## src/rtl/uart_rx_pkt_ctrl.sv

```systemverilog
// Packet controller behind the UART byte receiver: parses SYNC/ADDR/LEN/PAYLOAD/CSUM frames,
// verifies the checksum and replays good payloads as a write burst. Optional macro: UART_PKT_ADDR_FILTER_EN.
module uart_rx_pkt_ctrl #(
    parameter logic [7:0]  SYNC_BYTE = 8'hA5,
    parameter int          MAX_LEN   = 16,
    parameter logic [15:0] TIMEOUT   = 16'd4000,
    parameter logic [7:0]  MY_ADDR   = 8'h01,
    localparam int         IW        = (MAX_LEN > 1) ? $clog2(MAX_LEN) : 1
) (
    input  logic          clk,
    input  logic          reset,
    input  logic [7:0]    iData,
    input  logic          iValid,
    output logic          oWrEn,
    output logic [IW-1:0] oWrIdx,
    output logic [7:0]    oWrData,
    output logic [7:0]    oAddr,
    output logic [7:0]    oLen,
    output logic          oPktDone,
    output logic          oPktErr,
    output logic [2:0]    oErrCode,
    output logic [15:0]   oPktCnt,
    output logic          oBusy
);

    localparam logic [8:0] MAX_LEN_W = 9'(MAX_LEN);
    localparam logic [2:0] E_CSUM    = 3'd1;
    localparam logic [2:0] E_LEN     = 3'd2;
    localparam logic [2:0] E_TMO     = 3'd3;
    localparam logic [2:0] E_OVR     = 3'd4;

    typedef enum logic [2:0] {
        S_IDLE,
        S_ADDR,
        S_LEN,
        S_PAYLOAD,
        S_CSUM,
        S_DRAIN
    } state_t;

    state_t      state_q, state_d;
    logic        valid_q;
    logic        stb;
    logic [7:0]  sum_q, sum_d;
    logic [7:0]  addr_q, addr_d;
    logic [8:0]  len_q, len_d;
    logic [8:0]  idx_q, idx_d;
    logic [15:0] timer_q, timer_d;
    logic [7:0]  oaddr_q, oaddr_d;
    logic [7:0]  olen_q, olen_d;
    logic [15:0] cnt_q, cnt_d;
    logic        err_q, err_d;
    logic [2:0]  code_q, code_d;
    logic        mem_we;
    logic        in_frame;
    logic        tmo;
    logic        addr_ok;
    logic        wr_en;
    logic        done;
    logic [7:0]  mem_q [MAX_LEN];

    // One strobe per rising edge of the receiver's valid level
    assign stb = iValid & ~valid_q;

`ifdef UART_PKT_ADDR_FILTER_EN
    assign addr_ok = (addr_q == MY_ADDR) || (addr_q == 8'hFF);
`else
    logic unused_my_addr;
    assign unused_my_addr = ^MY_ADDR;
    assign addr_ok        = 1'b1;
`endif

    assign in_frame = (state_q == S_ADDR) || (state_q == S_LEN) ||
                      (state_q == S_PAYLOAD) || (state_q == S_CSUM);
    assign tmo      = (timer_q == TIMEOUT - 16'd1);

    always_comb begin
        state_d = state_q;
        sum_d   = sum_q;
        addr_d  = addr_q;
        len_d   = len_q;
        idx_d   = idx_q;
        timer_d = '0;
        oaddr_d = oaddr_q;
        olen_d  = olen_q;
        cnt_d   = cnt_q;
        err_d   = 1'b0;
        code_d  = code_q;
        mem_we  = 1'b0;
        wr_en   = 1'b0;
        done    = 1'b0;

        case (state_q)
            S_IDLE: begin
                if (stb && (iData == SYNC_BYTE)) begin
                    state_d = S_ADDR;
                    sum_d   = '0;
                end
            end
            S_ADDR: begin
                if (stb) begin
                    addr_d  = iData;
                    sum_d   = sum_q + iData;
                    state_d = S_LEN;
                end
            end
            S_LEN: begin
                if (stb) begin
                    if (iData == 8'd0) begin
                        len_d   = '0;
                        sum_d   = sum_q + iData;
                        state_d = S_CSUM;
                    end else if ({1'b0, iData} > MAX_LEN_W) begin
                        err_d   = 1'b1;
                        code_d  = E_LEN;
                        state_d = S_IDLE;
                    end else begin
                        len_d   = {1'b0, iData};
                        idx_d   = '0;
                        sum_d   = sum_q + iData;
                        state_d = S_PAYLOAD;
                    end
                end
            end
            S_PAYLOAD: begin
                if (stb) begin
                    mem_we = 1'b1;
                    sum_d  = sum_q + iData;
                    idx_d  = idx_q + 9'd1;
                    if (idx_q == len_q - 9'd1) begin
                        state_d = S_CSUM;
                    end
                end
            end
            S_CSUM: begin
                if (stb) begin
                    if (iData == sum_q) begin
                        if (addr_ok) begin
                            state_d = S_DRAIN;
                            idx_d   = '0;
                            oaddr_d = addr_q;
                            olen_d  = len_q[7:0];
                        end else begin
                            state_d = S_IDLE;
                        end
                    end else begin
                        err_d   = 1'b1;
                        code_d  = E_CSUM;
                        state_d = S_IDLE;
                    end
                end
            end
            S_DRAIN: begin
                // A byte arriving here is lost; the drain itself is never cut short
                if (stb) begin
                    err_d  = 1'b1;
                    code_d = E_OVR;
                end
                if (idx_q != len_q) begin
                    wr_en = 1'b1;
                    idx_d = idx_q + 9'd1;
                end else begin
                    done    = 1'b1;
                    cnt_d   = cnt_q + 16'd1;
                    state_d = S_IDLE;
                end
            end
            default: begin
                state_d = S_IDLE;
            end
        endcase

        // Inter-byte timer; a byte on the expiry cycle takes precedence
        if (in_frame && !stb) begin
            timer_d = timer_q + 16'd1;
            if (tmo) begin
                err_d   = 1'b1;
                code_d  = E_TMO;
                state_d = S_IDLE;
            end
        end
    end

    always_ff @(posedge clk or negedge reset) begin
        if (!reset) begin
            state_q <= S_IDLE;
            valid_q <= 1'b0;
            sum_q   <= '0;
            addr_q  <= '0;
            len_q   <= '0;
            idx_q   <= '0;
            timer_q <= '0;
            oaddr_q <= '0;
            olen_q  <= '0;
            cnt_q   <= '0;
            err_q   <= 1'b0;
            code_q  <= '0;
        end else begin
            state_q <= state_d;
            valid_q <= iValid;
            sum_q   <= sum_d;
            addr_q  <= addr_d;
            len_q   <= len_d;
            idx_q   <= idx_d;
            timer_q <= timer_d;
            oaddr_q <= oaddr_d;
            olen_q  <= olen_d;
            cnt_q   <= cnt_d;
            err_q   <= err_d;
            code_q  <= code_d;
        end
    end

    always_ff @(posedge clk) begin
        if (mem_we) begin
            mem_q[idx_q[IW-1:0]] <= iData;
        end
    end

    assign oWrEn    = wr_en;
    assign oWrIdx   = wr_en ? idx_q[IW-1:0] : '0;
    assign oWrData  = wr_en ? mem_q[idx_q[IW-1:0]] : 8'h00;
    assign oPktDone = done;
    assign oAddr    = oaddr_q;
    assign oLen     = olen_q;
    assign oPktErr  = err_q;
    assign oErrCode = code_q;
    assign oPktCnt  = cnt_q;
    assign oBusy    = (state_q != S_IDLE);

endmodule

```

## config.mk

```make
export PLATFORM = ihp-sg13g2
export DESIGN_NAME = uart_rx_pkt_ctrl
export DESIGN_NICKNAME = d
export VERILOG_FILES = /design/src/rtl/uart_rx_pkt_ctrl.sv
export SDC_FILE = /design/constraint.sdc
export NUM_CORES = 1
export LEC_CHECK = 0
export BUFFER_PORTS_ARGS = -buffer_cell sg13g2_buf_2
export CAP_MARGIN = 20
export CORE_ASPECT_RATIO = 0.75
export CORE_MARGIN = 22
export CORE_UTILIZATION = 32
export DETAILED_ROUTE_END_ITERATION = 8
export SLEW_MARGIN = 20
export SYNTH_ARGS = -nofsm -noshare
export SYNTH_HDL_FRONTEND = slang
export SYNTH_SLANG_ARGS = --single-unit
```

## constraint.sdc

```tcl
create_clock -name clk -period 1.95 [get_ports clk]
set_input_delay 0.195 -clock clk [delete_from_list [all_inputs] [get_ports clk]]
set_output_delay 0.195 -clock clk [all_outputs]
set_load 0.005 [all_outputs]
```

# After elaboration in Yosys (flattened, before gate mapping)
# Memory sizes are Yosys's and may differ from the RTL's.
# Index checks and enable logic that the tools add are counted.
[totals]
register_bits = 90
ramBits = 128
mem_count = 1
output_inout_bits = 51
in_bits = 11
[mem_list]
columns = ["name", "words", "word_bits", "rd", "rd_ports_with_merged_regs", "wr", "line", "rtl"]
rows = [
  ["mem_q", 16, 8, 1, 0, 1, "60", "logic [7:0] mem_q [MAX_LEN];"],
]
[classes]
eq_ne = 21
magnitude_cmp = 1
bitwise_logic = 3
mux = 57
n_addsub = 5
n_reduce_logical = 18
[op_table]
columns = ["op", "count"]
rows = [
  ["$mux W9", 9],
  ["$mux W3", 19],
  ["$mux W8", 6],
  ["$pmux W9 S4", 1],
  ["$add A16 B1 Y16 const B", 2],
  ["$pmux W8 S3", 1],
  ["$pmux W3 S6", 1],
  ["$eq A16 B12 Y1 const B", 1],
  ["$mux W16", 1],
  ["$ne A2 B2 Y1 const B", 8],
  ["$mux W1", 15],
  ["$add A9 B1 Y9 const B", 1],
  ["$eq A9 B9 Y1", 1],
  ["$ne A9 B9 Y1", 1],
  ["$pmux W3 S3", 1],
  ["$sub A9 B1 Y9 const B", 1],
  ["$add A8 B8 Y8", 1],
  ["$eq A8 B8 Y1", 1],
  ["$eq A8 B8 Y1 const B", 1],
  ["$gt A8 B5 Y1 const B", 1],
  ["$logic_not A8 Y1", 1],
  ["$reduce_and A8 Y1", 1],
  ["$eq A3 B2 Y1 const B", 2],
  ["$eq A3 B3 Y1 const B", 2],
  ["18 further kinds", 26],
]

# Depth between registers and ports, before layout
# Gate-level depths: netlist of the first run.
[depth]
ltp_word = 7
depth_mapped = 11
mapped_depth_nobuf = 8

# Worst setup path after synthesis of the first run
# Ideal clock, no wire load.
[synth_timing]
path_type = "register to register"
startpoint = "reg idx_q[3]"
endpoint = "reg cnt_q[15] (netlist: oPktCnt[15])"
path_slack_ns = 0.209
arrival_time_ns = 1.618
required_time_ns = 1.828
path_stages_with_launch = 11
path_cell_list = "dfrbpq_1 > buf_16 > xnor2_1 > nand4_1 > nor4_2 > nand4_1 > buf_4 > nor3_2 > and3_2 > nand3_1 > xnor2_1"
[synth_between]
elab_chain_len = 3
[synth_rtl]
columns = ["element", "line", "rtl"]
rows = [
  ["from (decl)", "47", "logic [8:0] idx_q, idx_d;"],
  ["from (signal assigned)", "204", "idx_q <= idx_d;"],
  ["$ne A9 B9 Y1", "159", "if (idx_q != len_q) begin"],
  ["$not A1 Y1 (no line)", "-", ""],
  ["$reduce_and A2 Y1 (no line)", "-", ""],
  ["to (signal assigned)", "208", "cnt_q <= cnt_d;"],
  ["to (decl)", "51", "logic [15:0] cnt_q, cnt_d;"],
]
# No other way between the ends.
# A chain may end at the register's enable or synchronous reset.

# Final worst setup path of the first run
[layout_timing]
startpoint = "reg idx_q[0]"
endpoint = "out oWrData[1]"
[layout_between]
elab_chain_len = 4
[layout_rtl]
columns = ["element", "line", "rtl"]
rows = [
  ["$ne A9 B9 Y1", "159", ""],
  ["$mux W1", "159", ""],
  ["$mux W1", "93", "case (state_q)"],
  ["$mux W8 *", "222", "assign oWrData = wr_en ? mem_q[idx_q[IW-1:0]] : 8'h00;"],
  ["to (decl)", "16", "output logic [7:0] oWrData,"],
]
# Mark *: on every way between the ends. The rest lies on a longest branch, timed or not.

==> metrics.md, run 1 <==
| Metric | Value |
|---|---|
| Clock tree root buffer cell | sg13g2_buf_16 |
| Setup tns final | 0 ns |
| Data required time of the critical path | 1.75 ns |
| Top fanout value on the critical path | 8 |
| Wire length per cell after detailed routing | 31.1 um |
| Rel. slew slack | 81.0% |
| N_taps | 0 |
| Pre-antenna DRT Iters | 4 |
| # diodes | 0 |
| Critical path class | reg -> out |
| Post CTS Setup Buffer Count | 0 |
| Number of max-fanout violations in the final report | 0 |
| TritonCTS clock tree | built |
| Sinks on the clock net | 217 |
| Nets | 1,160 |
| Starting density of the core | 32.2% |
| Crit path buffers/inverters | 3 |
| Post-route DRC | 0 |
| Initial antenna violation count | 0 |
| Filler-free cell count of the finished design | 1,149 |
| Metal2 wire length | 17,100 um |
| Sort of element at the end of the critical path | output pin |
| Count of standard-cell rows | 56 |
| First-pass GRT wire length | 54,400 um |
| Detailed-route wire length | 35,700 um |
| Detailed-placement wirelength estimate | 27,700 um |
| Number of buffers added on ports | 61 |
| Synth area leaders | sg13g2_dfrbpq_1, sg13g2_mux2_1, sg13g2_mux4_1 |
| Upper clock frequency limit | 0.557 GHz |
| Worst Setup Slack post-DPL | 0.214 ns |
| Top cell type by total area after synthesis | sg13g2_dfrbpq_1 |
| Worst Path Arrival | 1.60 ns |
| Total overflow reported by the global router | 0 |
| Number of placed instances with taps included | 1,114 |
| Pwr/cell area | 449 mW/mm2 |
| Unrepaired setup endpoints after global routing | no |
| Number of fill cells in the layout | 3,678 |
| Routed length on Metal3 | 18,100 um |
| DIE AREA | 0.0841 mm2 |
| Synthesized area per cell | 21.4 um2 |
| Cts bufs inserted | 33 |
| Setup ws final | 0.154 ns |
| Final Skew | 0.00467 ns |
| I/O pins | 62 |
| Mean number of vias per cell | 6.06 |
| Clock slew seen by the registers of the worst setup and hold paths | 0.02 ns |
| Flip-flop and latch count after synthesis | 217 |
| Post-synthesis cell type count | 35 |
| Final max-slew violation count | 0 |
| Most used DFF post-synth | sg13g2_dfrbpq_1 |
| Nature of the critical path startpoint | flip-flop |
| Number of maximum-capacitance violations | 0 |
| H-tree depth | 2 |
| Worst Hold Class | in -> reg |
| Final period util | 92.1% |
| Detail Route Antenna Nets | 0 |
| Clock Tree Buf Depth | 3 |
| Final number of setup-violating endpoints | 0 |
| Crit path max-delay family | multiplexers |
| Delay of the slowest cell on the worst path | 0.33 ns |
| Layout cell share with drive strength beyond 1 | 10.4% |
| Sum of Metal4 wire segment lengths after detailed routing | 485 um |
| Area Growth Syn to Fin | 16.3% |
| Via count of the routed design | 6,964 |
| Violation count after the first detailed-routing iteration | 276 |
| Result of the run | finished clean |
| Count of synthesis-stage warnings from yosys | 1 |
| Cells along the critical path | buf_4 -> buf_4 -> mux4_1 -> mux4_1 -> and2_1 -> buf_2 |
| Die width | 328 um |
| Measured slew at the worst slew-check pin | 0.475 ns |
| Largest voltage drop on the vdd net | 4600 uV |
| Number of hold-repair buffers added at the cts stage | 0 |
| Overall global routing resource usage | 5.53% |
| Leakage power of the design | 2470 nW |
| Number of global-route vias before repair | 7,543 |
| Maximum number of pins on one net before global-route repair | 9 |
| Sequential fraction of the synthesis area | 55.1% |
| Critical-path top delay cell | sg13g2_mux4_1 |
| Area share of the largest cell type after synthesis | 55.1% |
| Final estimated routing congestion in global placement | 0.491 |
| Final period demand of the worst path | 1.80 ns |
| Insertion delay to the later sink of the worst-skew pair | 0.25 ns |
| Placeable core area | 0.0599 mm2 |
| Synthesized instance count | 903 |
| Syn Std Cell Area | 0.0193 mm2 |
| Final hold vios | 0 |
| Die height | 257 um |
-- power breakdown --
part | switching [mW] | internal (mW)
clock network | 1.30 | 2.54
logic | 0.133 | 0.0431
registers | 0.0115 | 6.05
total | 1.45 | 8.63
-- cell type report --
type	instances	area (um2)	share of cell area, %
Inverter	21	116	0.517
Timing Repair Buffer	166	1390	6.18
Clock inverter	1	5.44	0.0243
Tie cell	128	929	4.14
Multi-Input combinational cell	582	7830	34.9
Clock buffer	34	1540	6.87
Sequential cell	217	10600	47.4
-- path summary, 6_finish.rpt --
kind,from,slack (ns),cells past startpoint,endpoint
setup / recovery,idx_q[0],0.15,6,oWrData[1]
hold / removal,iValid,0.06,1,valid_q
setup reg to reg,sum_q[1],0.21,8,idx_q[4]
hold reg to reg,oPktCnt[15],0.28,1,oPktCnt[15]
max in group asynchronous,reset,1.20,4,idx_q[1]
min in group asynchronous,reset,0.19,1,timer_q[10]
-- Yosys cell counts, types with 4 or more instances --
master / count
sg13g2_mux2_1: 127
sg13g2_nand4_1: 12
sg13g2_nor4_1: 8
sg13g2_nor2_1: 50
sg13g2_nor3_1: 12
sg13g2_dfrbpq_1: 217
sg13g2_nand3_1: 15
sg13g2_a21o_1: 12
sg13g2_mux4_1: 40
sg13g2_nor2b_1: 11
sg13g2_xor2_1: 14
sg13g2_or2_1: 8
sg13g2_a221oi_1: 5
sg13g2_inv_1: 21
sg13g2_and2_1: 23
sg13g2_o21ai_1: 69
sg13g2_buf_2: 4
sg13g2_nand2b_1: 17
sg13g2_a21oi_1: 19
sg13g2_nand2_1: 82
sg13g2_buf_1: 71
sg13g2_xnor2_1: 39
-- cells by family after synthesis --
| logic type | Yosys count | synth area share (%) |
|---|---|---|
| buffers and inverters | 103 | 4.28 |
| XOR/XNOR | 53 | 3.99 |
| multiplexers | 167 | 19.8 |
| flip-flops | 217 | 55.1 |
| AO/OA/AOI/OAI | 108 | 5.47 |
| other | 1 | 0.0376 |
| AND/OR/NAND/NOR | 254 | 11.3 |
-- repair_timing --
action	4_1_cts	5_1_grt
setup endpoints to repair	3	10
cloned	0	0
endpoints found under the hold margin	0	0
pin swaps	0	2
gates resized for setup	1	10
-- worst register-to-register path, delay by kind of cell (launching register included) --
kind,cells,stage delay [ns]
AOI/OAI and AO/OA,3,0.45
xor gates and xnor gates,1,0.14
DFF,1,0.22
and+or+nand+nor,4,0.82
-- state kept, by name, indices dropped and copies added, names as in the netlist, 3 cells and up --
name      flops
addr_q        8
idx_q         9
len_q         8
mem_q       128
oAddr         8
oErrCode      3
oLen          8
oPktCnt      16
state_q       3
sum_q         8
timer_q      16
-- cells in the final DEF, fill, tap and decap left out, types with 15 or more instances in the layout --
| master | instances |
|---|---|
| sg13g2_a21oi_1 | 19 |
| sg13g2_and2_1 | 23 |
| sg13g2_buf_1 | 85 |
| sg13g2_buf_16 | 34 |
| sg13g2_buf_2 | 76 |
| sg13g2_dfrbpq_1 | 217 |
| sg13g2_inv_1 | 21 |
| sg13g2_mux2_1 | 127 |
| sg13g2_mux4_1 | 40 |
| sg13g2_nand2_1 | 82 |
| sg13g2_nand2b_1 | 17 |
| sg13g2_nand3_1 | 15 |
| sg13g2_nor2_1 | 50 |
| sg13g2_o21ai_1 | 69 |
| sg13g2_tiehi | 128 |
| sg13g2_xnor2_1 | 39 |
-- through the flow --
step           utilization (%)  area (um2)  hold WS (ns)  power (mW)
2_1_floorplan                -       20200         0.227        6.20
3_3_place_gp              34.8       20900         0.272        6.28
3_5_place_dp              34.8       20900         0.274        6.28
4_1_cts                   37.4       22400        0.0310        10.1
5_1_grt                   37.4       22400        0.0273        10.3
6_report                  37.4       22400        0.0575        10.1
-- metal layers --
layer / part of all wire (%) / vias to the layer above / global-route usage [%]
Metal1: - / 3720 / -
Metal2: 48 / 3180 / 11.9
Metal3: 51 / 64 / 10.4
Metal4: 1.4 / 0 / 0
Metal5: 0 / - / 0
No activity file was read; power rests on OpenSTA's default activity.
==> run 2: changes to the inputs <==
--- a/config.mk
+++ b/config.mk
@@ -7,9 +7,9 @@
 export LEC_CHECK = 0
 export BUFFER_PORTS_ARGS = -buffer_cell sg13g2_buf_2
 export CAP_MARGIN = 20
-export CORE_ASPECT_RATIO = 0.75
 export CORE_MARGIN = 22
 export CORE_UTILIZATION = 32
+export CTS_BUF_LIST = sg13g2_buf_8
 export DETAILED_ROUTE_END_ITERATION = 8
 export SLEW_MARGIN = 20
 export SYNTH_ARGS = -nofsm -noshare
==> metrics.md, run 2 (synthesis gave the netlist of run 1 again) <==
| Metric | Value |
|---|---|
| Result of the run | finished clean |
| Maximum number of pins on one net before global-route repair | 9 (unchanged) |
| Crit path max-delay family | buffers and inverters |
| Startpoint of the worst register-to-register path | idx_q[5] |
| Top library cells by usage in the layout, fill and taps aside | sg13g2_dfrbpq_1, sg13g2_tiehi, sg13g2_mux2_1, sg13g2_buf_1, sg13g2_nand2_1 |
| Final estimated routing congestion in global placement | 0.496 (+1.0%) |
| Final Skew | 0.00584 ns (+0.00117 ns) |
| Wire length per cell after detailed routing | 30.0 um (-3.5%) |
| Die width | 290 um (-12%) |
| Final hold vios | 0 (unchanged) |
| Clock slew seen by the registers of the worst setup and hold paths | 0.03 ns (about the same) |
| Final period util | 92.8% (+0.71 points) |
| TritonCTS clock tree | built |
| Pre-antenna DRT Iters | 4 (unchanged) |
| Placeable core area | 0.0593 mm2 (-1.0%) |
| I/O pins | 62 (unchanged) |
| Number of buffers added on ports | 61 (unchanged) |
| DIE AREA | 0.0839 mm2 (-0.26%) |
| Sum of Metal4 wire segment lengths after detailed routing | 473 um (-2.5%) |
| Mean number of vias per cell | 6.03 (-0.49%) |
| Detailed-placement wirelength estimate | 26,500 um (-4.3%) |
| Sinks on the clock net | 217 (unchanged) |
| Area taken by flip-flops and latches | 0.0106 mm2 (unchanged) |
| Total overflow reported by the global router | 0 (unchanged) |
| Reg-to-reg endpoint | oPktCnt[10] |
| Violation count after the first detailed-routing iteration | 272 (-1.4%) |
| First-pass GRT wire length | 52,800 um (-2.9%) |
| Worst Hold Class | in -> reg |
| Critical path class | reg -> out |
| Metal2 wire length | 18,000 um (+5.4%) |
| Die height | 290 um (+13%) |
| Measured slew at the worst slew-check pin | 0.649 ns (+0.174 ns) |
| Unrepaired setup endpoints after global routing | no |
| Data required time of the critical path | 1.75 ns (about the same) |
| # diodes | 0 (unchanged) |
| Delay of the slowest cell on the worst path | 0.26 ns (-0.07 ns) |
| Sequential cell fraction of total power | 70.4% (+10 points) |
| Stages on the worst setup path | 6 (unchanged) |
| Fraction of power consumed by combinational cells | 2.0% (+0.3 points) |
| Post-Route Hold Slack | 0.152 ns (+0.0946 ns) |
| Area Growth Syn to Fin | 12.7% |
| Post-detailed-placement cell area | 0.0209 mm2 (about the same) |
| Starting density of the core | 32.5% (+0.33 points) |
| Overall global routing resource usage | 5.36% (-0.17 points) |
| H-tree depth | 2 (unchanged) |
| Final period demand of the worst path | 1.81 ns (+0.0138 ns) |
| Top fanout value on the critical path | 8 (unchanged) |
| Finished Cell Area | 0.0217 mm2 (-3.1%) |
| Worst Setup Slack post-DPL | 0.149 ns (-0.0656 ns) |
| Detail Route Antenna Nets | 0 (unchanged) |
| Initial antenna violation count | 0 (unchanged) |
| Setup ws final | 0.140 ns (-0.0138 ns) |
| Crit path buffers/inverters | 3 (unchanged) |
| Layout cell share with drive strength beyond 1 | 10.3% (-0.045 points) |
| Count of cells along the worst register-to-register path | 9 (+1) |
| Multi-input gate area | 0.00784 mm2 (about the same) |
| Post-route DRC | 0 (unchanged) |
| Leakage power of the design | 2440 nW (-1.1%) |
| Number of global-route vias before repair | 7,409 (-1.8%) |
| Count of standard-cell rows | 64 (+14%) |
| Final number of setup-violating endpoints | 0 (unchanged) |
| N_taps | 0 (unchanged) |
| Max reg flops | 128 (unchanged) |
| Insertion delay to the later sink of the worst-skew pair | 0.27 ns (+0.02 ns) |
| P_int | 7.34 mW (-15%) |
| Number of fill cells in the layout | 3,705 (+0.73%) |
| Worst Path Arrival | 1.61 ns (about the same) |
| Most frequent standard cell in the layout excluding fill and tap cells | sg13g2_dfrbpq_1 |
| Cells along the critical path | buf_1 -> buf_4 -> mux4_1 -> mux4_1 -> and2_1 -> buf_2 |
| CP Launch Point | idx_q[0] |
| Largest voltage drop on the vdd net | 5830 uV (+27%) |
| Critical-path top delay cell | sg13g2_mux4_1 |
| Upper clock frequency limit | 0.553 GHz (-0.77%) |
| Detailed-route wire length | 34,600 um (-3.0%) |
| Most repeated library cell on the critical path | sg13g2_mux4_1 |
| Switching power total | 1.24 mW (-14%) |
| Final max-slew violation count | 0 (unchanged) |
| Cts bufs inserted | 33 (unchanged) |
| Clock Tree Buf Depth | 3 (unchanged) |
| Sort of element at the end of the critical path | output pin |
| Net switching share of the total power | 14.5% (+0.13 points) |
| Nets | 1,165 (+0.43%) |
| Pwr/cell area | 395 mW/mm2 (-12%) |
| Rel. slew slack | 74.1% (-6.9 points) |
| Nature of the critical path startpoint | flip-flop |
| Routed length on Metal3 | 16,100 um (-11%) |
| Share of power burned in the clock network | 27.5% (-11 points) |
| Capturing element of the worst setup path | oWrData[4] |
| Number of maximum-capacitance violations | 0 (unchanged) |
| R2r setup slk | 0.21 ns (about the same) |
| Via count of the routed design | 6,960 (-0.057%) |
| Top routing layer in use | Metal4 |
| Setup tns final | 0 ns (unchanged) |
| Number of max-fanout violations in the final report | 0 (unchanged) |
| Clock tree root buffer cell | sg13g2_buf_8 |
run 2: cell count changes in the layout (fill, tap and decap cells not counted), sizes merged:
| cell | before | now |
|---|---|---|
| buf | 200 | 203 |
| dlygate4sd3 | 0 | 1 |
| inv | 22 | 23 |
run 2: power groups by stage:
stage	Clock, mW	Sequential [mW]	Combinational (mW)
2_1_floorplan	0	6.10	0.101
6_report	2.36	6.04	0.173
3_5_place_dp	0	6.11	0.170
3_3_place_gp	0	6.11	0.167
5_1_grt	2.56	6.04	0.196
4_1_cts	2.41	6.04	0.170
run 2: final cells by class:
class | count | area share (%)
Sequential cell | 217 | 48.9
Clock buffer | 33 | 3.58
Clock inverter | 2 | 0.108
Inverter | 21 | 0.551
Multi-Input combinational cell | 582 | 36.0
Timing Repair Buffer | 171 | 6.56
Tie cell | 128 | 4.27
run 2: worst min-delay path: stages:
cell and delay, ns:
sg13g2_buf_2 0.10, sg13g2_nand2_1 0.05, sg13g2_o21ai_1 0.05
run 2: layer usage:
layer | vias up | global-route usage [%]
Metal1 | 3730 | -
Metal2 | 3150 | 12.7
Metal3 | 80 | 9.09
Metal4 | 0 | 0
Metal5 | - | 0
run 2: worst min-delay path by stage:
stage / startpoint / end / slack [ns] / cells past startpoint
6_report: iData[0] / sum_q[0] / 0.15 / 3
5_1_grt: iData[0] / sum_q[0] / 0.14 / 3
4_1_cts: iValid / valid_q / 0.001 / 1
3_5_place_dp: mem_q[0][5] / mem_q[0][5] / 0.28 / 2
3_3_place_gp: mem_q[14][7] / mem_q[14][7] / 0.27 / 2
2_1_floorplan: iValid / valid_q / 0.23 / 0
run 2: stage by stage:
step	total power, mW	util, %	instances
finish	8.58	36.6	1154
floorplan	6.20	-	1030
global placement	6.27	35.1	1114
CTS	8.62	36.5	1149
global route	8.80	36.6	1154
detailed placement	6.28	35.1	1114
run 2: timing repair:
action / 4_1_cts / 5_1_grt
setup buffers: 0 / 4
gates resized for setup: 6 / 10
hold buffers: 0 / 1
hold endpoints to repair: 0 / 1
setup endpoints to repair: 6 / 14
pin swaps: 0 / 3
==> run 3: changes to the inputs <==
--- a/config.mk
+++ b/config.mk
@@ -7,10 +7,13 @@
 export LEC_CHECK = 0
 export BUFFER_PORTS_ARGS = -buffer_cell sg13g2_buf_2
 export CAP_MARGIN = 20
+export CELL_PAD_IN_SITES_DETAIL_PLACEMENT = 1
+export CELL_PAD_IN_SITES_GLOBAL_PLACEMENT = 2
 export CORE_MARGIN = 22
 export CORE_UTILIZATION = 32
 export CTS_BUF_LIST = sg13g2_buf_8
 export DETAILED_ROUTE_END_ITERATION = 8
+export PLACE_DENSITY_LB_ADDON = 0.1
 export SLEW_MARGIN = 20
 export SYNTH_ARGS = -nofsm -noshare
 export SYNTH_HDL_FRONTEND = slang
==> metrics.md, run 3 (synthesis gave the netlist of run 1 again) <==
| Metric | Value |
|---|---|
| Result of the run | finished clean |
| Post-detailed-placement cell area | 0.0209 mm2 (+0.39%) |
| Nets | 1,174 (+0.77%) |
| Sum of Metal4 wire segment lengths after detailed routing | 219 um (-54%) |
| Critical path class | reg -> out |
| Upper clock frequency limit | 0.548 GHz (-0.90%) |
| Area taken by flip-flops and latches | 0.0106 mm2 (unchanged) |
| Total overflow reported by the global router | 0 (unchanged) |
| Overall global routing resource usage | 6.09% (+0.73 points) |
| Fraction of power consumed by combinational cells | 2.1% (about the same) |
| Layout cell share with drive strength beyond 1 | 10.9% (+0.61 points) |
| Pwr/cell area | 396 mW/mm2 (+0.29%) |
| Final estimated routing congestion in global placement | 0.496 (about the same) |
| Count of standard-cell rows | 64 (unchanged) |
| Most frequent standard cell in the layout excluding fill and tap cells | sg13g2_dfrbpq_1 |
| Switching power total | 1.29 mW (+3.9%) |
| Critical-path top delay cell | sg13g2_mux4_1 |
| Max reg flops | 128 (unchanged) |
| Sinks on the clock net | 217 (unchanged) |
| R2r setup slk | 0.20 ns (about the same) |
| Routed length on Metal3 | 19,100 um (+19%) |
| Number of fill cells in the layout | 4,008 (+8.2%) |
| First-pass GRT wire length | 59,000 um (+12%) |
| Number of buffers added on ports | 61 (unchanged) |
| Crit path max-delay family | buffers and inverters |
| Finished Cell Area | 0.0218 mm2 (+0.28%) |
| N_taps | 0 (unchanged) |
| Maximum number of pins on one net before global-route repair | 9 (unchanged) |
| Final period util | 93.7% (+0.84 points) |
| Core occupancy in the finished layout | 36.7% (+0.10 points) |
| Worst Hold Class | in -> reg |
| Worst Path Arrival | 1.63 ns (+0.02 ns) |
| Final Skew | 0.0134 ns (+0.00755 ns) |
| Cells along the critical path | buf_2 -> buf_4 -> mux4_1 -> mux4_1 -> and2_1 -> buf_2 |
| Crit path buffers/inverters | 3 (unchanged) |
| Via count of the routed design | 7,067 (+1.5%) |
| Top fanout value on the critical path | 8 (unchanged) |
| Area Growth Syn to Fin | 13.0% |
| Final Power | 8.63 mW (+0.56%) |
| Cts bufs inserted | 33 (unchanged) |
| Wire length per cell after detailed routing | 33.5 um (+12%) |
| Violation count after the first detailed-routing iteration | 172 (-37%) |
| Number of max-fanout violations in the final report | 0 (unchanged) |
| Clock Tree Buf Depth | 3 (unchanged) |
| Sequential cell fraction of total power | 70.0% (-0.4 points) |
| Starting density of the core | 32.5% (unchanged) |
| Measured slew at the worst slew-check pin | 0.571 ns (-0.0782 ns) |
| Final number of setup-violating endpoints | 0 (unchanged) |
| Number of global-route vias before repair | 7,870 (+6.2%) |
| Die height | 290 um (unchanged) |
| Pre-antenna DRT Iters | 4 (unchanged) |
| # diodes | 0 (unchanged) |
| Detailed-route wire length | 39,000 um (+13%) |
| Top library cells by usage in the layout, fill and taps aside | sg13g2_dfrbpq_1, sg13g2_tiehi, sg13g2_mux2_1, sg13g2_buf_1, sg13g2_buf_2 |
| Nature of the critical path startpoint | flip-flop |
| P_int | 7.33 mW (about the same) |
| Share of power burned in the clock network | 27.9% (+0.4 points) |
| Die width | 290 um (unchanged) |
| Net switching share of the total power | 15.0% (+0.48 points) |
| Top routing layer in use | Metal4 |
| Sort of element at the end of the critical path | output pin |
| Final hold vios | 0 (unchanged) |
| Clock tree root buffer cell | sg13g2_buf_8 |
| Mean number of vias per cell | 6.08 (+0.75%) |
| Data required time of the critical path | 1.75 ns (about the same) |
| Rel. slew slack | 77.2% (+3.1 points) |
| Number of maximum-capacitance violations | 0 (unchanged) |
| Leakage power of the design | 2360 nW (-3.6%) |
| TritonCTS clock tree | built |
| Initial antenna violation count | 0 (unchanged) |
| Unrepaired setup endpoints after global routing | yes |
| Placeable core area | 0.0593 mm2 (unchanged) |
| DIE AREA | 0.0839 mm2 (unchanged) |
| Detailed-placement wirelength estimate | 29,700 um (+12%) |
| Largest voltage drop on the vdd net | 9960 uV (+71%) |
| Final max-slew violation count | 0 (unchanged) |
| I/O pins | 62 (unchanged) |
| Insertion delay to the later sink of the worst-skew pair | 0.28 ns (about the same) |
| H-tree depth | 2 (unchanged) |
| Multi-input gate area | 0.00783 mm2 (about the same) |
| Detail Route Antenna Nets | 0 (unchanged) |
| Final period demand of the worst path | 1.83 ns (+0.0164 ns) |
| Post-route DRC | 0 (unchanged) |
| Clock slew seen by the registers of the worst setup and hold paths | 0.04 ns (about the same) |
| Metal2 wire length | 19,600 um (+8.8%) |
| Delay of the slowest cell on the worst path | 0.28 ns (+0.02 ns) |
run 3: layer usage:
layer / vias up / GRT usage [%]
Metal2: 3286 / 13.8
Metal3: 37 / 10.8
Metal5: - / 0
Metal1: 3744 / -
Metal4: 0 / 0
run 3: area by class of cell:
cell class	count	share of cell area, %
sequential	217	48.8
inverter	21	0.533
multi-input combinational	582	35.9
clock inverter	2	0.108
tie	128	4.26
clock buffer	33	3.57
timing repair buffer	180	6.85
run 3: metrics by stage:
step           hold slack, ns  instances  TNS, ns  setup slack (ns)
2_1_floorplan           0.227       1030        0             0.209
3_3_place_gp            0.272       1125        0            0.0344
3_5_place_dp            0.278       1125        0            0.0456
4_1_cts              0.000773       1160        0           0.00806
5_1_grt                 0.121       1163  -0.0473           -0.0369
6_report                0.147       1163        0             0.124
run 3: path summary, 6_finish.rpt:
kind | from | end | depth (start not counted)
setup / recovery | idx_q[0] | oWrData[3] | 6
hold / removal | iData[0] | sum_q[0] | 3
setup reg to reg | sum_q[4] | idx_q[6] | 9
hold reg to reg | mem_q[14][5] | mem_q[14][5] | 2
max in group asynchronous | reset | sum_q[7] | 3
min in group asynchronous | reset | timer_q[7] | 1
run 3: tightest hold or removal path: cells and delay by family:
kind / cells / cell delay [ns]
buf+inv: 1 / 0.10
compound gates: 1 / 0.05
simple gates: 1 / 0.05
run 3: timing repair:
action | in CTS | in global routing
setup buffers | 0 | 2
hold buffers | 0 | 1
gates resized for setup | 11 | 4
pin swaps | 0 | 4
endpoints found under the setup margin | 10 | 14
hold endpoints to repair | 0 | 1
run 3: power groups by stage:
| stage | sequential (mW) | clock, mW | combinational (mW) |
|---|---|---|---|
| 2_1_floorplan | 6.10 | 0 | 0.101 |
| 3_3_place_gp | 6.11 | 0 | 0.180 |
| 3_5_place_dp | 6.11 | 0 | 0.179 |
| 4_1_cts | 6.04 | 2.46 | 0.180 |
| 5_1_grt | 6.04 | 2.62 | 0.207 |
| 6_report | 6.04 | 2.41 | 0.180 |
